This run uses the IHP SG13G2 PDK with a modified .lib file. The gates' delay, capacitance and power values were changed, so the results differ from those of the original IHP SG13G2. The other PDK files (.lef, .gds, wire RC) are unchanged.

===== config.mk =====
export PLATFORM = ihp-sg13g2
export DESIGN_NAME = mips_multicycle_control_flat
export DESIGN_NICKNAME = d
export VERILOG_FILES = /design/src/rtl/mips_multicycle_control_if.sv /design/src/rtl/mips_multicycle_control.sv /design/src/flat_wrapper.sv
export SDC_FILE = /design/constraint.sdc
export NUM_CORES = 1
export LEC_CHECK = 0
export BUFFER_PORTS_ARGS = -buffer_cell sg13g2_buf_2
export CAP_MARGIN = 10
export CORE_AREA = 17 17 80 83
export DETAILED_ROUTE_END_ITERATION = 16
export DIE_AREA = 0 0 97 100
export LIB_FILES = /design/modified/sg13g2_stdcell_typ_1p20V_25C.lib
export SLEW_MARGIN = 10
export SYNTH_ARGS = -nofsm -noshare
export SYNTH_HDL_FRONTEND = slang
export SYNTH_SLANG_ARGS = --single-unit
export TNS_END_PERCENT = 20

===== constraint.sdc =====
create_clock -name Clock -period 3.1 [get_ports Clock]
set_input_delay 0.62 -clock Clock [delete_from_list [all_inputs] [get_ports Clock]]
set_output_delay 0.62 -clock Clock [all_outputs]
set_load 0.05 [all_outputs]

===== src/rtl/mips_multicycle_control_if.sv =====
// Control-to-datapath bundle for the multicycle MIPS controller.
// The master modport is the control FSM; the slave modport is the datapath side.
interface mips_multicycle_control_if;
    logic [5:0] Opcode;
    logic       Zero;
    logic       MemReady;
    logic       PCWrite;
    logic       IorD;
    logic       MemRead;
    logic       MemWrite;
    logic       IRWrite;
    logic       RegDst;
    logic       MemtoReg;
    logic       RegWrite;
    logic       ALUSrcA;
    logic [1:0] ALUSrcB;
    logic [1:0] ALUOp;
    logic       ExtOp;
    logic [1:0] PCSrc;
    logic       Illegal;

    modport master (
        input  Opcode, Zero, MemReady,
        output PCWrite, IorD, MemRead, MemWrite, IRWrite, RegDst, MemtoReg,
               RegWrite, ALUSrcA, ALUSrcB, ALUOp, ExtOp, PCSrc, Illegal
    );

    modport slave (
        output Opcode, Zero, MemReady,
        input  PCWrite, IorD, MemRead, MemWrite, IRWrite, RegDst, MemtoReg,
               RegWrite, ALUSrcA, ALUSrcB, ALUOp, ExtOp, PCSrc, Illegal
    );
endinterface


===== src/rtl/mips_multicycle_control.sv =====
// Multicycle MIPS control FSM: Moore decode of datapath enables/selects from the state register,
// with FETCH write enables qualified by memory ready and BRANCH PC write by the ALU zero flag.
module mips_multicycle_control #(
    parameter bit MEM_HANDSHAKE = 1'b1
) (
    input  logic                        Clock,
    input  logic                        Reset,
    mips_multicycle_control_if.master   bus
);
    localparam logic [5:0] OP_R    = 6'b000000;
    localparam logic [5:0] OP_LW   = 6'b100011;
    localparam logic [5:0] OP_SW   = 6'b101011;
    localparam logic [5:0] OP_BEQ  = 6'b000100;
    localparam logic [5:0] OP_ADDI = 6'b001000;
    localparam logic [5:0] OP_ANDI = 6'b001100;
    localparam logic [5:0] OP_ORI  = 6'b001101;
    localparam logic [5:0] OP_J    = 6'b000010;

    typedef enum logic [3:0] {
        S_IDLE   = 4'd0,
        S_FETCH  = 4'd1,
        S_DECODE = 4'd2,
        S_MEMADR = 4'd3,
        S_MEMRD  = 4'd4,
        S_MEMWB  = 4'd5,
        S_MEMWR  = 4'd6,
        S_REXEC  = 4'd7,
        S_RWB    = 4'd8,
        S_IEXEC  = 4'd9,
        S_IWB    = 4'd10,
        S_BRANCH = 4'd11,
        S_JUMP   = 4'd12
    } state_t;

    state_t state_q, state_d;
    logic   is_sw_q, is_sw_d;   // LW/SW choice captured in DECODE so MEMADR ignores later opcode changes
    logic   ext_q, ext_d;       // ExtOp captured in IEXEC and replayed in IWB
    logic   mem_rdy_s;
    logic   logical_s;

    assign mem_rdy_s = MEM_HANDSHAKE ? bus.MemReady : 1'b1;
    assign logical_s = (bus.Opcode == OP_ANDI) || (bus.Opcode == OP_ORI);

    // State and captured-decode registers with synchronous active-low reset
    always_ff @(posedge Clock) begin
        if (!Reset) begin
            state_q <= S_IDLE;
            is_sw_q <= 1'b0;
            ext_q   <= 1'b0;
        end else begin
            state_q <= state_d;
            is_sw_q <= is_sw_d;
            ext_q   <= ext_d;
        end
    end

    // Next-state and Moore output decode
    always_comb begin
        state_d      = S_FETCH;
        is_sw_d      = is_sw_q;
        ext_d        = ext_q;
        bus.PCWrite  = 1'b0;
        bus.IorD     = 1'b0;
        bus.MemRead  = 1'b0;
        bus.MemWrite = 1'b0;
        bus.IRWrite  = 1'b0;
        bus.RegDst   = 1'b0;
        bus.MemtoReg = 1'b0;
        bus.RegWrite = 1'b0;
        bus.ALUSrcA  = 1'b0;
        bus.ALUSrcB  = 2'b00;
        bus.ALUOp    = 2'b00;
        bus.ExtOp    = 1'b0;
        bus.PCSrc    = 2'b00;
        bus.Illegal  = 1'b0;
        case (state_q)
            S_IDLE: begin
                state_d = S_FETCH;
            end
            S_FETCH: begin
                bus.MemRead = 1'b1;
                bus.ALUSrcB = 2'b01;
                bus.IRWrite = mem_rdy_s;
                bus.PCWrite = mem_rdy_s;
                if (mem_rdy_s) begin
                    state_d = S_DECODE;
                end else begin
                    state_d = S_FETCH;
                end
            end
            S_DECODE: begin
                bus.ALUSrcB = 2'b11;
                bus.ExtOp   = 1'b1;
                is_sw_d     = (bus.Opcode == OP_SW);
                case (bus.Opcode)
                    OP_LW, OP_SW:              state_d = S_MEMADR;
                    OP_R:                      state_d = S_REXEC;
                    OP_BEQ:                    state_d = S_BRANCH;
                    OP_ADDI, OP_ANDI, OP_ORI:  state_d = S_IEXEC;
                    OP_J:                      state_d = S_JUMP;
                    default: begin
                        state_d     = S_FETCH;
                        bus.Illegal = 1'b1;
                    end
                endcase
            end
            S_MEMADR: begin
                bus.ALUSrcA = 1'b1;
                bus.ALUSrcB = 2'b10;
                bus.ExtOp   = 1'b1;
                if (is_sw_q) begin
                    state_d = S_MEMWR;
                end else begin
                    state_d = S_MEMRD;
                end
            end
            S_MEMRD: begin
                bus.MemRead = 1'b1;
                bus.IorD    = 1'b1;
                if (mem_rdy_s) begin
                    state_d = S_MEMWB;
                end else begin
                    state_d = S_MEMRD;
                end
            end
            S_MEMWB: begin
                bus.RegWrite = 1'b1;
                bus.MemtoReg = 1'b1;
            end
            S_MEMWR: begin
                bus.MemWrite = 1'b1;
                bus.IorD     = 1'b1;
                if (mem_rdy_s) begin
                    state_d = S_FETCH;
                end else begin
                    state_d = S_MEMWR;
                end
            end
            S_REXEC: begin
                bus.ALUSrcA = 1'b1;
                bus.ALUOp   = 2'b10;
                state_d     = S_RWB;
            end
            S_RWB: begin
                bus.RegWrite = 1'b1;
                bus.RegDst   = 1'b1;
            end
            S_IEXEC: begin
                bus.ALUSrcA = 1'b1;
                bus.ALUSrcB = 2'b10;
                bus.ALUOp   = logical_s ? 2'b11 : 2'b00;
                bus.ExtOp   = ~logical_s;
                ext_d       = ~logical_s;
                state_d     = S_IWB;
            end
            S_IWB: begin
                bus.RegWrite = 1'b1;
                bus.ExtOp    = ext_q;
            end
            S_BRANCH: begin
                bus.ALUSrcA = 1'b1;
                bus.ALUOp   = 2'b01;
                bus.PCSrc   = 2'b01;
                bus.PCWrite = bus.Zero;
            end
            S_JUMP: begin
                bus.PCSrc   = 2'b10;
                bus.PCWrite = 1'b1;
            end
            default: begin
                state_d = S_FETCH;
            end
        endcase
    end
endmodule


===== src/flat_wrapper.sv =====
// flat-port wrapper written by rule: the top's interface ports become plain ports
module mips_multicycle_control_flat 
#(
    parameter bit MEM_HANDSHAKE = 1'b1
)
  (Clock, Reset, bus_Opcode, bus_Zero, bus_MemReady, bus_PCWrite, bus_IorD, bus_MemRead, bus_MemWrite, bus_IRWrite, bus_RegDst, bus_MemtoReg, bus_RegWrite, bus_ALUSrcA, bus_ALUSrcB, bus_ALUOp, bus_ExtOp, bus_PCSrc, bus_Illegal);
  mips_multicycle_control_if bus_i ();
  input  logic Clock;
  input  logic Reset;
  input wire logic [$bits(bus_i.Opcode)-1:0] bus_Opcode;
  input wire logic [$bits(bus_i.Zero)-1:0] bus_Zero;
  input wire logic [$bits(bus_i.MemReady)-1:0] bus_MemReady;
  output wire logic [$bits(bus_i.PCWrite)-1:0] bus_PCWrite;
  output wire logic [$bits(bus_i.IorD)-1:0] bus_IorD;
  output wire logic [$bits(bus_i.MemRead)-1:0] bus_MemRead;
  output wire logic [$bits(bus_i.MemWrite)-1:0] bus_MemWrite;
  output wire logic [$bits(bus_i.IRWrite)-1:0] bus_IRWrite;
  output wire logic [$bits(bus_i.RegDst)-1:0] bus_RegDst;
  output wire logic [$bits(bus_i.MemtoReg)-1:0] bus_MemtoReg;
  output wire logic [$bits(bus_i.RegWrite)-1:0] bus_RegWrite;
  output wire logic [$bits(bus_i.ALUSrcA)-1:0] bus_ALUSrcA;
  output wire logic [$bits(bus_i.ALUSrcB)-1:0] bus_ALUSrcB;
  output wire logic [$bits(bus_i.ALUOp)-1:0] bus_ALUOp;
  output wire logic [$bits(bus_i.ExtOp)-1:0] bus_ExtOp;
  output wire logic [$bits(bus_i.PCSrc)-1:0] bus_PCSrc;
  output wire logic [$bits(bus_i.Illegal)-1:0] bus_Illegal;
  assign bus_i.Opcode = bus_Opcode;
  assign bus_i.Zero = bus_Zero;
  assign bus_i.MemReady = bus_MemReady;
  assign bus_PCWrite = bus_i.PCWrite;
  assign bus_IorD = bus_i.IorD;
  assign bus_MemRead = bus_i.MemRead;
  assign bus_MemWrite = bus_i.MemWrite;
  assign bus_IRWrite = bus_i.IRWrite;
  assign bus_RegDst = bus_i.RegDst;
  assign bus_MemtoReg = bus_i.MemtoReg;
  assign bus_RegWrite = bus_i.RegWrite;
  assign bus_ALUSrcA = bus_i.ALUSrcA;
  assign bus_ALUSrcB = bus_i.ALUSrcB;
  assign bus_ALUOp = bus_i.ALUOp;
  assign bus_ExtOp = bus_i.ExtOp;
  assign bus_PCSrc = bus_i.PCSrc;
  assign bus_Illegal = bus_i.Illegal;
  mips_multicycle_control #(.MEM_HANDSHAKE(MEM_HANDSHAKE)) u_core (.Clock(Clock), .Reset(Reset), .bus(bus_i));
endmodule

===== ihp-sg13g2_excerpts/config.mk =====
# Some lines of ihp-sg13g2/config.mk
# A value set with ?= is a default, which the design's own settings replace.
export DONT_USE_CELLS += \
sg13g2_lgcp_1 \
sg13g2_sighold \
sg13g2_slgcp_1 \
sg13g2_dfrbp_2
export MIN_ROUTING_LAYER    ?= Metal2
export MAX_ROUTING_LAYER    ?= Metal5

===== ihp-sg13g2_excerpts/tech.lef =====
# Some lines of ihp-sg13g2/lef/sg13g2_tech.lef
LAYER Metal1
  TYPE ROUTING ;
  DIRECTION HORIZONTAL ;
  PITCH 0.42 ;
  WIDTH 0.16 ;
END Metal1
LAYER Metal2
  TYPE ROUTING ;
  DIRECTION VERTICAL ;
  PITCH 0.48 ;
  WIDTH 0.20 ;
END Metal2
LAYER Metal3
  TYPE ROUTING ;
  DIRECTION HORIZONTAL ;
  PITCH 0.42 ;
  WIDTH 0.20 ;
END Metal3
LAYER Metal4
  TYPE ROUTING ;
  DIRECTION VERTICAL ;
  PITCH 0.48 ;
  WIDTH 0.20 ;
END Metal4
LAYER Metal5
  TYPE ROUTING ;
  DIRECTION HORIZONTAL ;
  PITCH 0.42 ;
  WIDTH 0.20 ;
END Metal5
# Some lines of ihp-sg13g2/lef/sg13g2_stdcell.lef
SITE CoreSite
  CLASS CORE ;
  SIZE 0.48 BY 3.78 ;
END CoreSite

===== ihp-sg13g2_excerpts/setRC.tcl =====
# Some lines of ihp-sg13g2/setRC.tcl
# Resistance in kohm and capacitance in pF, per um of wire. Final timing uses extracted values instead.
set_layer_rc -layer Metal2 -resistance 2.53519E-03 -capacitance 1.69121E-04
set_layer_rc -layer Metal3 -resistance 1.54329E-03 -capacitance 1.82832E-04
set_layer_rc -layer Metal4 -resistance 6.31424E-04 -capacitance 1.66454E-04
set_layer_rc -layer Metal5 -resistance 6.84051E-04 -capacitance 8.57431E-05
set_wire_rc -signal -resistance 2.07259E-03 -capacitance 1.73072E-04
set_wire_rc -clock -resistance 2.48603E-03 -capacitance 1.44812E-04

===== ihp-sg13g2_excerpts/modified/cells.lib =====
/* Modified .lib (not the original IHP SG13G2 values) */
/* Excerpt of the modified library that the flow read. It holds, for a selection of cell families,
   the type with the most total area after synthesis (run 1). Some cells of the worst setup path
   after layout (run 1) are included. Delay tables are given for some arcs of that path, cut to the
   rows and columns near its slews and loads. The other tables are samples, cut to their first index
   points. Everything else is left out. */
/* /design/modified/sg13g2_stdcell_typ_1p20V_25C.lib (modified) */
library (sg13g2_stdcell_typ_1p20V_25C) {
  delay_model : table_lookup;
  capacitive_load_unit (1,pf);
  leakage_power_unit : "1pW";
  time_unit : "1ns";
  voltage_unit : "1V";
  nom_voltage : 1.2;
  power_lut_template (POWER_7x7ds1) {
    variable_1 : input_transition_time;
    variable_2 : total_output_net_capacitance;
  }
  lu_table_template (TIMING_DELAY_7x7ds1) {
    variable_1 : input_net_transition;
    variable_2 : total_output_net_capacitance;
  }
  power_lut_template (passive_POWER_7x1ds1) {
    variable_1 : input_transition_time;
  }
  cell (sg13g2_a21oi_1) {
    area : 9.072;
    cell_leakage_power : 101.885;
    pin (Y) {
      direction : "output";
      function : "!((A1*A2)+B1)";
      max_capacitance : 0.3;
      timing () {
        related_pin : "A1";
        timing_sense : negative_unate;
        timing_type : combinational;
        cell_rise (TIMING_DELAY_7x7ds1) {
          index_1 ("0.0186, 0.0966");
          index_2 ("0.001, 0.0234, 0.039");
          values ( \
            "0.0628597, 0.239462, 0.360106", \
            "0.0973481, 0.282957, 0.404169" \
          );
        }
      }
      internal_power () {
        related_pin : "B1";
        rise_power (POWER_7x7ds1) {
          index_1 ("0.0186, 0.0966, 0.174");
          index_2 ("0.001, 0.0234");
          values ( \
            "0.0025355, 0.00304138", \
            "0.00246829, 0.00276001", \
            "0.0026424, 0.00267346" \
          );
        }
      }
    }
    pin (A1) {
      direction : "input";
      capacitance : 0.00319476;
      rise_capacitance : 0.00316508;
      fall_capacitance : 0.00322444;
    }
    pin (A2) {
      direction : "input";
      capacitance : 0.00323246;
      rise_capacitance : 0.00328157;
      fall_capacitance : 0.00318335;
    }
    pin (B1) {
      direction : "input";
      capacitance : 0.00305099;
      rise_capacitance : 0.00312573;
      fall_capacitance : 0.00297626;
    }
  }
  cell (sg13g2_and3_1) {
    area : 12.7008;
    cell_leakage_power : 155.462;
    pin (X) {
      direction : "output";
      function : "(A*B*C)";
      max_capacitance : 0.3;
      timing () {
        related_pin : "A";
        timing_sense : positive_unate;
        timing_type : combinational;
        cell_rise (TIMING_DELAY_7x7ds1) {
          index_1 ("0.0186, 0.0966, 0.174");
          index_2 ("0.001, 0.0234, 0.039");
          values ( \
            "0.103385, 0.190334, 0.240892", \
            "0.139955, 0.227491, 0.278379", \
            "0.166576, 0.255877, 0.306791" \
          );
        }
      }
    }
    pin (A) {
      direction : "input";
      capacitance : 0.00213;
      rise_capacitance : 0.00212402;
      fall_capacitance : 0.00213598;
    }
    pin (B) {
      direction : "input";
      capacitance : 0.0021121;
      rise_capacitance : 0.00214749;
      fall_capacitance : 0.00207672;
    }
    pin (C) {
      direction : "input";
      capacitance : 0.00211888;
      rise_capacitance : 0.00216435;
      fall_capacitance : 0.00207341;
    }
  }
  cell (sg13g2_buf_1) {
    area : 7.2576;
    cell_leakage_power : 70.6029;
    pin (X) {
      direction : "output";
      function : "A";
      max_capacitance : 0.3;
    }
    pin (A) {
      direction : "input";
      capacitance : 0.00165227;
      rise_capacitance : 0.00167369;
      fall_capacitance : 0.00163086;
    }
  }
  cell (sg13g2_buf_2) {
    area : 9.072;
    pin (X) {
      direction : "output";
      function : "A";
      max_capacitance : 0.6;
      timing () {
        related_pin : "A";
        timing_sense : positive_unate;
        timing_type : combinational;
        cell_fall (TIMING_DELAY_7x7ds1) {
          index_1 ("0.0186, 0.0966, 0.174");
          index_2 ("0.001, 0.0468");
          values ( \
            "0.0531115, 0.106634", \
            "0.084676, 0.13933", \
            "0.105428, 0.161739" \
          );
        }
      }
    }
    pin (A) {
      direction : "input";
      capacitance : 0.00191206;
      rise_capacitance : 0.00194399;
      fall_capacitance : 0.00188013;
    }
  }
  cell (sg13g2_dfrbpq_1) {
    area : 48.9888;
    cell_leakage_power : 495.201;
    pin (Q) {
      direction : "output";
      function : "IQ";
      max_capacitance : 0.3;
      timing () {
        related_pin : "CLK";
        timing_sense : non_unate;
        timing_type : rising_edge;
        cell_rise (TIMING_DELAY_7x7ds1) {
          index_1 ("0.0186, 0.0966, 0.174");
          index_2 ("0.001, 0.0234");
          values ( \
            "0.182885, 0.259221", \
            "0.226843, 0.303851", \
            "0.256876, 0.333742" \
          );
        }
      }
    }
    pin (CLK) {
      direction : "input";
      capacitance : 0.0025758;
      rise_capacitance : 0.0027615;
      fall_capacitance : 0.00235916;
      internal_power () {
        rise_power (passive_POWER_7x1ds1) {
          index_1 ("0.0186, 0.0966");
          values ( \
            "0.0118201, 0.0114067" \
          );
        }
      }
    }
    pin (D) {
      direction : "input";
      capacitance : 0.00132025;
      rise_capacitance : 0.00131086;
      fall_capacitance : 0.00132964;
    }
    pin (RESET_B) {
      direction : "input";
      capacitance : 0.00473059;
      rise_capacitance : 0.00473983;
      fall_capacitance : 0.00472289;
    }
    ff (IQ,IQN) {
      clear : "RESET_B'";
      clocked_on : "CLK";
      next_state : "D";
    }
  }
  cell (sg13g2_inv_1) {
    area : 5.4432;
    cell_leakage_power : 53.5527;
    pin (Y) {
      direction : "output";
      function : "!(A)";
      max_capacitance : 0.3;
      timing () {
        related_pin : "A";
        timing_sense : negative_unate;
        timing_type : combinational;
        cell_rise (TIMING_DELAY_7x7ds1) {
          index_1 ("0.0186, 0.0966");
          index_2 ("0.001, 0.0234");
          values ( \
            "0.0255002, 0.105272", \
            "0.0493934, 0.15795" \
          );
        }
      }
    }
    pin (A) {
      direction : "input";
      capacitance : 0.00275275;
      rise_capacitance : 0.00280243;
      fall_capacitance : 0.00270308;
    }
  }
  cell (sg13g2_mux2_1) {
    area : 18.144;
    cell_leakage_power : 204.461;
    pin (X) {
      direction : "output";
      function : "(!S*A0)+(S*A1)";
      max_capacitance : 0.3;
      timing () {
        related_pin : "A0";
        timing_sense : positive_unate;
        timing_type : combinational;
        cell_rise (TIMING_DELAY_7x7ds1) {
          index_1 ("0.0186, 0.0966");
          index_2 ("0.001, 0.0234, 0.039");
          values ( \
            "0.105757, 0.200291, 0.259712", \
            "0.153296, 0.248276, 0.307826" \
          );
        }
      }
    }
    pin (A0) {
      direction : "input";
      capacitance : 0.00241908;
      rise_capacitance : 0.00245602;
      fall_capacitance : 0.00238213;
    }
    pin (A1) {
      direction : "input";
      capacitance : 0.00250961;
      rise_capacitance : 0.0025464;
      fall_capacitance : 0.00247282;
    }
    pin (S) {
      direction : "input";
      capacitance : 0.00439377;
      rise_capacitance : 0.00443403;
      fall_capacitance : 0.00435351;
    }
  }
  cell (sg13g2_nand2b_1) {
    area : 9.072;
    cell_leakage_power : 82.3155;
    pin (Y) {
      direction : "output";
      function : "!(!A_N*B)";
      max_capacitance : 0.3;
    }
    pin (A_N) {
      direction : "input";
      capacitance : 0.00230945;
      rise_capacitance : 0.00234026;
      fall_capacitance : 0.00227863;
    }
    pin (B) {
      direction : "input";
      capacitance : 0.00311613;
      rise_capacitance : 0.00323802;
      fall_capacitance : 0.00299425;
    }
  }
  cell (sg13g2_nand4_1) {
    area : 10.8864;
    pin (Y) {
      direction : "output";
      function : "!(A*B*C*D)";
      max_capacitance : 0.3;
      timing () {
        related_pin : "D";
        timing_sense : negative_unate;
        timing_type : combinational;
        cell_fall (TIMING_DELAY_7x7ds1) {
          index_1 ("0.0966, 0.174");
          index_2 ("0.001, 0.0234, 0.039");
          values ( \
            "0.128377, 0.342182, 0.487216", \
            "0.14927, 0.369854, 0.515523" \
          );
        }
      }
    }
    pin (A) {
      direction : "input";
      capacitance : 0.00295716;
      rise_capacitance : 0.00298954;
      fall_capacitance : 0.00292477;
    }
    pin (B) {
      direction : "input";
      capacitance : 0.00310065;
      rise_capacitance : 0.00320019;
      fall_capacitance : 0.0030011;
    }
    pin (C) {
      direction : "input";
      capacitance : 0.00311994;
      rise_capacitance : 0.00323257;
      fall_capacitance : 0.00300731;
    }
    pin (D) {
      direction : "input";
      capacitance : 0.00308932;
      rise_capacitance : 0.00321491;
      fall_capacitance : 0.00296374;
    }
  }
  cell (sg13g2_nor2_1) {
    area : 7.2576;
    cell_leakage_power : 78.7773;
    pin (Y) {
      direction : "output";
      function : "!(A+B)";
      max_capacitance : 0.3;
      timing () {
        related_pin : "A";
        timing_sense : negative_unate;
        timing_type : combinational;
        cell_rise (TIMING_DELAY_7x7ds1) {
          index_1 ("0.0186, 0.0966, 0.174");
          index_2 ("0.001, 0.0234");
          values ( \
            "0.0423674, 0.174646", \
            "0.0662667, 0.20608", \
            "0.0792527, 0.233508" \
          );
        }
      }
      internal_power () {
        related_pin : "B";
        rise_power (POWER_7x7ds1) {
          index_1 ("0.0186, 0.0966");
          index_2 ("0.001, 0.0234");
          values ( \
            "0.00186792, 0.00221729", \
            "0.00179816, 0.00200548" \
          );
        }
      }
    }
    pin (A) {
      direction : "input";
      capacitance : 0.00264539;
      rise_capacitance : 0.0026206;
      fall_capacitance : 0.00267019;
    }
    pin (B) {
      direction : "input";
      capacitance : 0.00253958;
      rise_capacitance : 0.00260371;
      fall_capacitance : 0.00247545;
    }
  }
  cell (sg13g2_o21ai_1) {
    area : 9.072;
    cell_leakage_power : 72.1848;
    pin (Y) {
      direction : "output";
      function : "!((A1+A2)*B1)";
      max_capacitance : 0.3;
      timing () {
        related_pin : "A1";
        timing_sense : negative_unate;
        timing_type : combinational;
        cell_rise (TIMING_DELAY_7x7ds1) {
          index_1 ("0.0186, 0.0966");
          index_2 ("0.001, 0.0234, 0.039");
          values ( \
            "0.0802098, 0.268352, 0.397181", \
            "0.114418, 0.307238, 0.436406" \
          );
        }
      }
    }
    pin (A1) {
      direction : "input";
      capacitance : 0.00367499;
      rise_capacitance : 0.00377596;
      fall_capacitance : 0.00357402;
    }
    pin (A2) {
      direction : "input";
      capacitance : 0.00364125;
      rise_capacitance : 0.00384502;
      fall_capacitance : 0.00343749;
    }
    pin (B1) {
      direction : "input";
      capacitance : 0.0034985;
      rise_capacitance : 0.00359659;
      fall_capacitance : 0.00340041;
    }
  }
  cell (sg13g2_or2_1) {
    area : 9.072;
    cell_leakage_power : 74.6817;
    pin (X) {
      direction : "output";
      function : "(A+B)";
      max_capacitance : 0.3;
      timing () {
        related_pin : "B";
        timing_sense : positive_unate;
        timing_type : combinational;
        cell_rise (TIMING_DELAY_7x7ds1) {
          index_1 ("0.0966, 0.174");
          index_2 ("0.001, 0.0234");
          values ( \
            "0.115729, 0.204601", \
            "0.144443, 0.234444" \
          );
        }
      }
    }
    pin (A) {
      direction : "input";
      capacitance : 0.00234531;
      rise_capacitance : 0.00233634;
      fall_capacitance : 0.00235428;
    }
    pin (B) {
      direction : "input";
      capacitance : 0.00218226;
      rise_capacitance : 0.00223151;
      fall_capacitance : 0.00213301;
    }
  }
  cell (sg13g2_tiehi) {
    area : 7.2576;
    cell_leakage_power : 37.743;
    pin (L_HI) {
      direction : "output";
      function : "1";
    }
  }
}

The following results are with the modified .lib, not the original.
# Yosys cells after proc, flatten, opt, wreduce, memory -nomap -nowiden
# Cells that the tools add are included.
word_totals:
  regBits: 6
  output_inout_bits: 17
  inputBits: 10
  word_cells: 56
op_classes:
  n_reduce_logical: 11
  n_bitwise: 1
  eq_ne: 19
  mux: 22
ops:
  columns: ["op", "n"]
  rows:
  - ["case mux 4 bit (7 select lines)", 1]
  - ["equality test 4 bit, second input constant", 5]
  - ["case mux 4 bit (5 select lines)", 1]
  - ["equality test 6 x 4 -> 1 bit, second input constant", 3]
  - ["equality test 4 x 3 -> 1 bit, second input constant", 4]
  - ["equality test 6 bit, second input constant", 2]
  - ["case mux 2 bit (3 select lines)", 2]
  - ["2-to-1 mux 1 bit", 11]
  - ["OR reduction 2 bit", 5]
  - ["equality test 4 x 2 -> 1 bit, second input constant", 2]
  - ["OR reduction 8 bit", 1]
  - ["equality test 6 x 2 -> 1 bit, second input constant", 1]
  - ["equality test 6 x 3 -> 1 bit, second input constant", 1]
  - ["zero test 6 bit", 1]
  - ["2-to-1 mux 2 bit", 3]
  - ["case mux 1 bit (3 select lines)", 2]
  - ["OR reduction 3 bit", 2]
  - ["equality test 4 x 1 -> 1 bit, second input constant", 1]
  - ["case mux 2 bit (2 select lines)", 1]
  - ["OR reduction 4 bit", 1]
  - ["2-to-1 mux 3 bit", 1]
  - ["logical OR 1 bit", 1]
  - ["NOT 1 bit", 1]

# Depth between registers and ports, before layout
# Gate-level depths: netlist (run 1).
depth:
  ltp_word: 4
  ltp_mapped: 6
  mapped_depth_nobuf: 4

# Least setup slack after synthesis (run 1)
# OpenSTA, ideal clock, no wires.
synth_timing:
  path_type: "register to output"
  start: "register u_core.state_q[0]"
  end: "output port bus_PCWrite"
  arrival_time_ns: 1.479
  required_time_ns: 2.480
  path_buffers: 2
  path_stages_with_launch: 6
  path_slack_ns: 1.001
  path_cell_list: "dfrbpq_1 -> buf_4 -> buf_1 -> nand2b_1 -> nor3_1 -> a21o_1"
synth_via:
  elab_chain_len: 2
  elab_cells_between_ends: 4
  cone_classes: "eq/ne: 3; mux: 1"
synth_rtl:
  columns: ["item", "line_no", "text"]
  rows:
  - ["start: declaration", "mips_multicycle_control.sv:35", "state_t state_q, state_d;"]
  - ["start signal: assignment", "mips_multicycle_control.sv:51", "state_q <= state_d;"]
  - ["equality test 4 bit / equality test 4 x 1 -> 1 bit (equally long branches)", "mips_multicycle_control.sv:76", "case (state_q)"]
  - ["case mux 1 bit (3 select lines) *", "mips_multicycle_control.sv:76", null]
  - ["end: declaration", "flat_wrapper.sv:13", "output wire logic [$bits(bus_i.PCWrite)-1:0] bus_PCWrite;"]
# Every way passes the cells marked *; elsewhere a longest branch is shown, timed or not.

# Final worst setup path (run 1)
layout_timing:
  start: "input port bus_Opcode[4]"
  end: "output port bus_ALUOp[0]"
layout_via:
  elab_chain_len: 4
  elab_cells_between_ends: 5
  cone_classes: "eq/ne: 2; mux: 2; reduce/logical: 1"
layout_rtl:
  columns: ["item", "line_no", "text"]
  rows:
  - ["start: declaration", "flat_wrapper.sv:10", "input wire logic [$bits(bus_i.Opcode)-1:0] bus_Opcode;"]
  - ["equality test 6 x 4 -> 1 bit", "mips_multicycle_control.sv:42", "assign logical_s = (bus.Opcode == OP_ANDI) || (bus.Opcode == OP_ORI);"]
  - ["logical OR 1 bit *", "mips_multicycle_control.sv:42", null]
  - ["2-to-1 mux 2 bit *", "mips_multicycle_control.sv:151", "bus.ALUOp = logical_s ? 2'b11 : 2'b00;"]
  - ["case mux 2 bit (3 select lines) *", "mips_multicycle_control.sv:76", null]
  - ["end: declaration", "flat_wrapper.sv:23", "output wire logic [$bits(bus_i.ALUOp)-1:0] bus_ALUOp;"]
# Marked as above.

# The excerpt's cells in the synthesized netlist (run 1)
synth_cells_by_type:
  columns: ["cell_type", "n", "area_um2"]
  rows:
  - ["dfrbpq_1", 6, 293.9]
  - ["nor2_1", 13, 94.3]
  - ["a21oi_1", 9, 81.6]
  - ["o21ai_1", 9, 81.6]
  - ["nand2b_1", 7, 63.5]
  - ["buf_1", 7, 50.8]
  - ["or2_1", 5, 45.4]
  - ["inv_1", 7, 38.1]
  - ["mux2_1", 1, 18.1]
  - ["and3_1", 1, 12.7]
  - ["nand4_1", 1, 10.9]
  - ["buf_2", 1, 9.1]
  - ["tiehi", 1, 7.3]
  - ["types not in the excerpt (12)", 46, 466.1]
  - ["total", 114, 1273.6]

# Slew, load and delay along the final worst setup path (run 1)
# Loads are pin plus wire capacitance. Wire resistance can move a delay away from a plain table lookup.
layout_launch:
  path_type: "input to output"
  input_arrival_ns: 0.6200
layout_arcs:
  columns: ["cell_type", "arc", "edges", "wire_delay_in_ns", "in_slew_ns", "fanout", "output_load_pF", "cell_delay_ns"]
  rows:
  - ["buf_2", "A -> X", "fall -> fall", 0.0000, 0.0001, 5, 0.0175, 0.0647]
  - ["nor2_1", "A -> Y", "fall -> rise", 0.0001, 0.0332, 3, 0.0121, 0.1128]
  - ["nand4_1", "D -> Y", "rise -> fall", 0.0001, 0.1160, 2, 0.0114, 0.2340]
  - ["nor3_1", "B -> Y", "fall -> rise", 0.0002, 0.1871, 2, 0.0075, 0.1784]
  - ["or2_1", "B -> X", "rise -> rise", 0.0000, 0.1581, 1, 0.0030, 0.1467]
  - ["buf_2", "A -> X", "rise -> rise", 0.0000, 0.0376, 1, 0.0538, 0.1258]
layout_capture:
  arrival_time_ns: 1.4841
  required_time_ns: 2.4800
  path_slack_ns: 0.9959

The following results are with the modified .lib, not the original.
==> out/qor.txt, run 1 <==
Run status - complete, no violations
Worst-case reg-to-reg path depth - 5
Final #Nets - 155
Avg WL per Cell - 20.62 µm
Total core area - 3774 µm²
Worst R2R Setup Slack - 1.79 ns
Die extent in x - 97 µm
CTS resizes - 0
RSZ-0062 raised after global routing - false
Rel. slew slack - 91.83%
Max-fanout violation count - 0
Vias - 797
Hold Crit Class - register to register
Post-DP HPWL - 2432 µm
Distinct cell type count after synthesis - 25
# fillers - 263
Average size of a mapped cell - 11.17 µm²
Flop pwr share - 57.6%
Max Cap Viol - 0
Vias in the first global route - 810
Gp weighted congestion - 0.4899
Total power - 199.0 µW
CP Launch Type - input port
Largest net degree at the start of global routing - 9
Final Skew - 0.001444 ns
Logic pwr share - 22.8%
Worst Setup EP - bus_ALUOp[0]
Setup violators final - 0
Final cell count without fillers - 143
Drc violations - 0
Count leader, synth - nor2_1
Post-Route Utilization - 40.29%
Ant diodes - 0
Initial antenna violation count - 0
Worst Tran Pin Value - 0.2050 ns
Inst Count DP - 140
Worst-Skew Late Latency - 0.12 ns
FF+latch count, synth - 6
Ranking of synthesized cells by area - dfrbpq_1 (23%), nor2_1 (7.4%), a21oi_1 (6.4%), nor3_1 (6.4%), o21ai_1 (6.4%)
Commonest cells in the netlist - nor2_1 (13), a21oi_1 (9), nor3_1 (9), o21ai_1 (9)
Final hold violation count - 0
I/O Buffers - 26
Crit. End Element - output port
Netlist Area Pre-Place - 1274 µm²
Mapped Cells - 114
Register area - 293.9 µm²
Worst EP required - 2.48 ns
PwrDens - 130.9 nW/µm²
Number of vias per cell - 5.573
DRT iter0 DRCs - 71
CP Data Arrival Time - 1.48 ns
Share of cells above drive strength 1 - 21.68%
Syn. warnings - 1
Register area share after synthesis - 23.08%
Clock network fraction of total power - 19.5%
Final wirelength - 2948 µm
Area delta synth->final - 19.37%
# Taps - 0
TritonCTS clock tree - built
Cts hold-fix bufs - 0
Num CTS Buffers - 3
Clock Path Buffers - 2
I/O pin total - 27
Initial DRT Pass Iterations - 4
Synth Flop Type - dfrbpq_1
Footprint of the multi-input gates - 845.5 µm²
Initial Util - 33.75%
Peak Freq - 475.3 MHz
Post-synth top area share - 23.08%
Leakage power - 0.09537 µW
Root buffer cell - buf_2
Die Ht - 100 µm
Sw frac - 21.45%
Die Area - 9700 µm²
CP Max Fanout - 5
Sum Neg Setup Slack - 0 ns
Critical Path Start - bus_Opcode[4]
RR Startpoint - u_core.state_q[2]
Period minus WS final - 2.104 ns
Cell Int Power - 156.2 µW
Clock Pin Slew Worst Setup and Hold Paths - 0.03 ns
Max IR drop VDD - 0.4347 mV
Sw Pwr - 42.68 µW
Postcts setup bufs - 0
GRT Util Overall - 4.468%
Number of clock sinks - 6
FP Rows - 16
Reg-to-Reg End - u_core.state_q[0]
Final period utilization - 67.87%
First-pass GRT wire length - 4694 µm
Setup CP Type - input port to output port
Synth area leader - dfrbpq_1
Antenna viol nets, final - 0
Global route overflow - 0
H-tree Lvls - 1
Slew Viols, Final - 0
flip-flops by register name, indices dropped and copies added, names as in the netlist:
name / flops
u_core.is_sw_q: 1
u_core.ext_q: 1
u_core.state_q: 4
power groups by stage:
stage | Combinational, µW | Sequential [µW] | Clock, µW
floorplan | 32.7 | 115 | 0
global placement | 44.8 | 116 | 0
detailed placement | 45.3 | 116 | 0
CTS | 45.4 | 115 | 40.5
global route | 49.5 | 115 | 45.0
finish | 45.5 | 115 | 38.9
critical path: stages:
cell	delay (ns)
buf_2	0.06
nor2_1	0.11
nand4_1	0.23
nor3_1	0.18
or2_1	0.15
buf_2	0.13
cells by family after synthesis:
logic type,synth area share (%)
simple gates,43.59
compound gates,21.36
buf+inv,9.973
flops,23.08
mux,1.425
other cells,0.5699
layout make-up:
class | count | area share, %
clock buffers | 3 | 1.790
flip-flops and latches | 6 | 19.33
multi-input cells | 90 | 55.61
inverters | 7 | 2.506
tie cells | 6 | 2.864
repair buffers | 31 | 17.90
worst min-delay path by stage:
stage                   start              to  slack (ns)  cells past startpoint
2_1_floorplan  u_core.is_sw_q  u_core.is_sw_q        0.34                      2
3_3_place_gp   u_core.is_sw_q  u_core.is_sw_q        0.38                      2
3_5_place_dp   u_core.is_sw_q  u_core.is_sw_q        0.40                      2
4_1_cts        u_core.is_sw_q  u_core.is_sw_q        0.40                      2
5_1_grt        u_core.is_sw_q  u_core.is_sw_q        0.43                      2
6_report       u_core.is_sw_q  u_core.is_sw_q        0.40                      2
per-stage QoR:
stage          area, µm²  worst slack (ns)  hold WS, ns
2_1_floorplan       1310             1.001       0.3437
3_3_place_gp        1493             1.030       0.3791
3_5_place_dp        1493            0.9919       0.3959
4_1_cts             1520            0.9902       0.4047
5_1_grt             1520            0.8485       0.4301
6_report            1520            0.9959       0.4038
placed cells by master (no fill, tap or decap):
master    count
nand2b_1      7
tiehi         6
buf_1         5
buf_2        29
o21ai_1       9
dfrbpq_1      6
inv_1         7
a21o_1        4
mux2_1        1
or2_1         5
nor3_1        9
nand4_1       1
nor2_1       13
or4_1         3
a21oi_1       9
and2_1        1
nand2_1       8
nand3_1       4
and3_1        1
nand3b_1      1
nor2b_1       8
nand2b_2      1
a21oi_2       1
a22oi_1       4
layer usage:
metal	vias up	GRT usage (%)	wire length (µm)
Metal5	-	0	0
Metal4	0	0	12
Metal3	7	7.368	1409
Metal2	351	11.03	1525
Metal1	439	-	-
Note: power is estimated with default switching activity, not from simulation.
==> inputs of run 2 (changes only) <==
Clock period 3.1 ns to 2.2 ns, I/O delays scaled along.
The following results are with the modified .lib, not the original.
==> run 2 against run 1 <==
Compared with the run above: utilization did not move; non-clock buffer count unchanged; die area unchanged; sequential cell count did not move; hold slack got worse by 0.018 ns; count of clock-buffer cells in the layout is the same; critical path depth unchanged; combinational power up 41%; sequential power grew 40%.
==> out/qor.txt, run 2 (synthesized netlist as in run 1, its figures left out) <==
Number of flip-flops in the largest register - 4 (unchanged)
First-pass GRT wire length - 4615 µm (-1.7%)
Drc violations - 0 (unchanged)
Ant diodes - 0 (unchanged)
Final #Nets - 155 (unchanged)
Slew Viols, Final - 0 (unchanged)
Initial antenna violation count - 0 (unchanged)
Commonest non-fill, non-tap cell in the layout - buf_2
Setup violators final - 0 (unchanged)
CP Data Arrival Time - 1.28 ns (-0.20 ns)
Total core area - 3774 µm² (unchanged)
I/O Buffers - 26 (unchanged)
Antenna viol nets, final - 0 (unchanged)
Peak Freq - 580.3 MHz
Num CTS Buffers - 3 (unchanged)
PwrDens - 184.8 nW/µm² (+41%)
Reg-to-Reg End - u_core.state_q[0]
Run status - complete, no violations
Final Skew - 0.00009071 ns (-0.001353 ns)
Hold path startpoint - u_core.is_sw_q
Post-Route Utilization - 40.29% (unchanged)
RR Startpoint - u_core.state_q[2]
# fillers - 270 (+2.7%)
DRT iter0 DRCs - 52 (-27%)
Postcts setup bufs - 0 (unchanged)
Sum Neg Setup Slack - 0 ns (unchanged)
Worst-Skew Late Latency - 0.12 ns (about the same)
I/O pin total - 27 (unchanged)
# Taps - 0 (unchanged)
Rel. slew slack - 91.47% (-0.35 points)
Largest registers - u_core.state_q (4), u_core.ext_q (1), u_core.is_sw_q (1)
Most frequent cells in the layout - buf_2 (29), nor2_1 (13), nor3_1 (9), a21oi_1 (9), o21ai_1 (9)
RSZ-0062 raised after global routing - false
TritonCTS clock tree - built
CTS resizes - 0 (unchanged)
Clock Pin Slew Worst Setup and Hold Paths - 0.03 ns (about the same)
Initial DRT Pass Iterations - 4 (unchanged)
Max-fanout violation count - 0 (unchanged)
Global route overflow - 0 (unchanged)
CP Launch Type - input port
H-tree Lvls - 1 (unchanged)
Initial Util - 33.75% (unchanged)
FP Rows - 16 (unchanged)
Die Area - 9700 µm² (unchanged)
Clock Path Buffers - 2 (unchanged)
Hold Crit Class - register to register
Worst Tran Pin Value - 0.2138 ns (+0.008870 ns)
Cts hold-fix bufs - 0 (unchanged)
CP Max Fanout - 5 (unchanged)
Worst Hold End - u_core.is_sw_q
Root buffer cell - buf_2
Final wirelength - 2942 µm (-0.20%)
Max Cap Viol - 0 (unchanged)
Number of clock sinks - 6 (unchanged)
Worst-case reg-to-reg path depth - 5 (unchanged)
Most flop-heavy register - u_core.state_q
Vias in the first global route - 809 (-0.12%)
Worst EP required - 1.76 ns (-0.72 ns)
GRT Util Overall - 4.357% (-0.11 points)
Die Ht - 100 µm (unchanged)
Setup CP Type - input port to output port
Vias - 827 (+3.8%)
Max IR drop VDD - 1.288 mV (+200%)
Number of vias per cell - 5.783 (+3.8%)
Share of cells above drive strength 1 - 21.68% (unchanged)
WHS Path Cells - 2 (unchanged)
Post-DP HPWL - 2473 µm (+1.7%)
Gp weighted congestion - 0.4899 (unchanged)
Total power - 281.0 µW (+41%)
Final period utilization - 78.33%
Largest net degree at the start of global routing - 9 (unchanged)
Avg WL per Cell - 20.57 µm (-0.20%)
Crit. End Element - output port
Area delta synth->final - 19.37% (unchanged)
Worst R2R Setup Slack - 0.89 ns (-0.90 ns)
Final hold violation count - 0 (unchanged)
Die extent in x - 97 µm (unchanged)
Period minus WS final - 1.723 ns
Leakage power - 0.09512 µW (-0.27%)
-- run 2: cell counts in the layout (fill, tap and decap cells not counted) --
Identical to the previous run, type by type.
-- run 2: report_power, final --
group	switching, µW	internal (µW)
clock network	20.8	34.7
logic	38.9	25.1
registers	1.10	160
-- run 2: per-stage QoR --
step / hold WS [ns] / area [µm²] / worst slack [ns] / std cells
detailed placement: 0.3750 / 1493 / 0.4737 / 140
finish: 0.3855 / 1520 / 0.4768 / 143
floorplan: 0.3437 / 1310 / 0.2812 / 119
global route: 0.3969 / 1520 / 0.3246 / 143
CTS: 0.3847 / 1520 / 0.4736 / 143
global placement: 0.3794 / 1493 / 0.4897 / 140
-- run 2: how the worst max path moves through the flow --
stage                      startpoint      endpoint  depth (start not counted)
global route            bus_Opcode[4]  bus_ALUOp[0]                          6
finish                  bus_Opcode[4]  bus_ALUOp[0]                          6
floorplan           u_core.state_q[0]   bus_PCWrite                          5
detailed placement      bus_Opcode[4]  bus_ALUOp[0]                          6
global placement        bus_Opcode[4]  bus_ALUOp[0]                          6
CTS                     bus_Opcode[4]  bus_ALUOp[0]                          6
-- run 2: worst max-delay path, stage by stage --
cell and delay [ns]:
buf_2 0.07, nor2_1 0.11, nand4_1 0.22, nor3_1 0.17, or2_1 0.14, buf_2 0.13
-- run 2: layout make-up --
type	count	area [µm²]	share of cell area, %
inverters	7	38.10	2.506
tie cells	6	43.55	2.864
repair buffers	31	272.2	17.90
clock buffers	3	27.22	1.790
multi-input cells	90	845.5	55.61
flip-flops and latches	6	293.9	19.33
-- run 2: layer usage --
metal	vias to the layer above	GRT usage, %	wire (µm)
Metal2	370	10.71	1485
Metal3	17	7.216	1413
Metal5	-	0	0
Metal1	440	-	-
Metal4	0	0	43
==> inputs of run 3 (changes only) <==
Clock period 2.2 ns to 1.7 ns, I/O delays scaled along.
The following results are with the modified .lib, not the original.
==> run 3 against run 2 <==
Compared with the run above: critical path depth stayed put; highest routed layer unchanged; largest power group unchanged; largest cell class unchanged; final cell count rose by 0.70%; first-iteration DRC count is 27% higher; critical path type unchanged.
==> out/qor.txt, run 3 (synthesized netlist as in run 1, its figures left out) <==
Run status - complete, no violations
Number of vias per cell - 5.799 (+0.27%)
Ant diodes - 0 (unchanged)
Leakage power - 0.09372 µW (-1.5%)
# fillers - 268 (-0.74%)
RSZ-0062 raised after global routing - false
Die Area - 9700 µm² (unchanged)
Slew Viols, Final - 0 (unchanged)
Avg WL per Cell - 20.28 µm (-1.4%)
Period minus WS final - 1.534 ns
Die Ht - 100 µm (unchanged)
Hold Crit Class - input port to register
Share of cells above drive strength 1 - 22.22% (+0.54 points)
Critical Path Start - bus_Opcode[4]
Drc violations - 0 (unchanged)
Largest registers - u_core.state_q (4), u_core.ext_q (1), u_core.is_sw_q (1)
CTS resizes - 0 (unchanged)
Most flop-heavy register - u_core.state_q
Worst-case reg-to-reg path depth - 4 (-1)
CP Max Fanout - 5 (unchanged)
Max Cap Viol - 0 (unchanged)
Final period utilization - 90.22%
Final hold violation count - 0 (unchanged)
Root buffer cell - buf_2
Initial Util - 33.75% (unchanged)
Total core area - 3774 µm² (unchanged)
Worst R2R Setup Slack - 0.33 ns (-0.56 ns)
Worst EP required - 1.36 ns (-0.40 ns)
GRT Util Overall - 4.613% (+0.26 points)
Final Skew - 0.0005416 ns (+0.0004509 ns)
Clock Path Buffers - 2 (unchanged)
H-tree Lvls - 1 (unchanged)
Setup CP Type - input port to output port
Placement Setup Slack - 0.1719 ns (-0.3018 ns)
Total power - 365.1 µW (+30%)
Most frequent cells in the layout - buf_2 (29), nor2_1 (13), a21oi_1 (9), o21ai_1 (9)
Clock Pin Slew Worst Setup and Hold Paths - 0.03 ns (about the same)
CP Launch Type - input port
Final #Nets - 156 (+0.65%)
Max-fanout violation count - 0 (unchanged)
Initial DRT Pass Iterations - 4 (unchanged)
CP Data Arrival Time - 1.19 ns (-0.09 ns)
DRT iter0 DRCs - 66 (+27%)
PwrDens - 237.9 nW/µm² (+29%)
Post-DP HPWL - 2497 µm (+0.96%)
Gp weighted congestion - 0.5092 (+3.9%)
Final wirelength - 2921 µm (-0.71%)
Vias - 835 (+0.97%)
Setup ws final - 0.1663 ns (-0.3105 ns)
TritonCTS clock tree - built
Reg-to-Reg End - u_core.state_q[2]
RR Startpoint - u_core.state_q[3]
FP Rows - 16 (unchanged)
Largest net degree at the start of global routing - 9 (unchanged)
First-pass GRT wire length - 4953 µm (+7.3%)
Worst Setup EP - bus_ALUOp[0]
I/O pin total - 27 (unchanged)
Worst Tran Pin Value - 0.1918 ns (-0.02200 ns)
Peak Freq - 652.0 MHz
Area delta synth->final - 20.51%
I/O Buffers - 26 (unchanged)
Vias in the first global route - 870 (+7.5%)
# Taps - 0 (unchanged)
Antenna viol nets, final - 0 (unchanged)
Die extent in x - 97 µm (unchanged)
Global route overflow - 0 (unchanged)
Cts hold-fix bufs - 0 (unchanged)
Number of flip-flops in the largest register - 4 (unchanged)
Postcts setup bufs - 0 (unchanged)
Rel. slew slack - 92.35% (+0.88 points)
Num CTS Buffers - 3 (unchanged)
Max IR drop VDD - 1.240 mV (-3.7%)
Crit. End Element - output port
Initial antenna violation count - 0 (unchanged)
Number of clock sinks - 6 (unchanged)
Commonest non-fill, non-tap cell in the layout - buf_2
Setup violators final - 0 (unchanged)
Worst-Skew Late Latency - 0.12 ns (about the same)
==> run 3: cell count changes in the layout (fill, tap and decap cells not counted) <==
cell    delta
buf_1      +1
nor3_1     -1
nor3_2     +1
==> run 3: per-stage QoR <==
stage / setup TNS (ns) / instance area (µm²) / instances / utilization [%] / hold WS (ns)
finish: 0 / 1535 / 144 / 40.67 / 0.3745
global route: 0 / 1535 / 144 / 40.67 / 0.3656
CTS: 0 / 1535 / 144 / 40.67 / 0.3681
detailed placement: 0 / 1508 / 141 / 39.95 / 0.3821
global placement: 0 / 1508 / 141 / 39.95 / 0.3805
floorplan: -0.1121 / 1317 / 119 / - / 0.3437
==> run 3: layer usage <==
| layer | track usage [%] | wire, µm |
|---|---|---|
| Metal2 | 11.56 | 1464 |
| Metal3 | 7.482 | 1403 |
| Metal4 | 0 | 53 |
| Metal5 | 0 | 0 |
==> run 3: worst max-delay path, cell delays in order <==
cell	delay [ns]
buf_2	0.07
nor2_1	0.11
nand4_1	0.23
nor3_1	0.18
or2_1	0.14
buf_2	0.13
==> run 3: report_power, final <==
| part | internal (µW) | total, µW | switching (µW) |
|---|---|---|---|
| Sequential | 207 | 208 | 0.956 |
| Clock | 44.9 | 73.0 | 28.0 |
| Combinational | 32.7 | 83.7 | 51.0 |
| Total | 285 | 365 | 79.9 |
==> run 3: area by class of cell <==
| type | count | area [µm²] | area share (%) |
|---|---|---|---|
| Multi-Input combinational cell | 90 | 852.8 | 55.56 |
| Inverter | 7 | 38.10 | 2.482 |
| Sequential cell | 6 | 293.9 | 19.15 |
| Tie cell | 6 | 43.55 | 2.837 |
| Timing Repair Buffer | 32 | 279.4 | 18.20 |
| Clock buffer | 3 | 27.22 | 1.773 |
==> run 3: worst min path at each step <==
stage	from	end	slack, ns	cells past startpoint
detailed placement	u_core.is_sw_q	u_core.is_sw_q	0.38	2
CTS	Reset	u_core.ext_q	0.37	3
floorplan	u_core.is_sw_q	u_core.is_sw_q	0.34	2
global placement	u_core.is_sw_q	u_core.is_sw_q	0.38	2
global route	Reset	u_core.ext_q	0.37	3
finish	Reset	u_core.ext_q	0.37	3
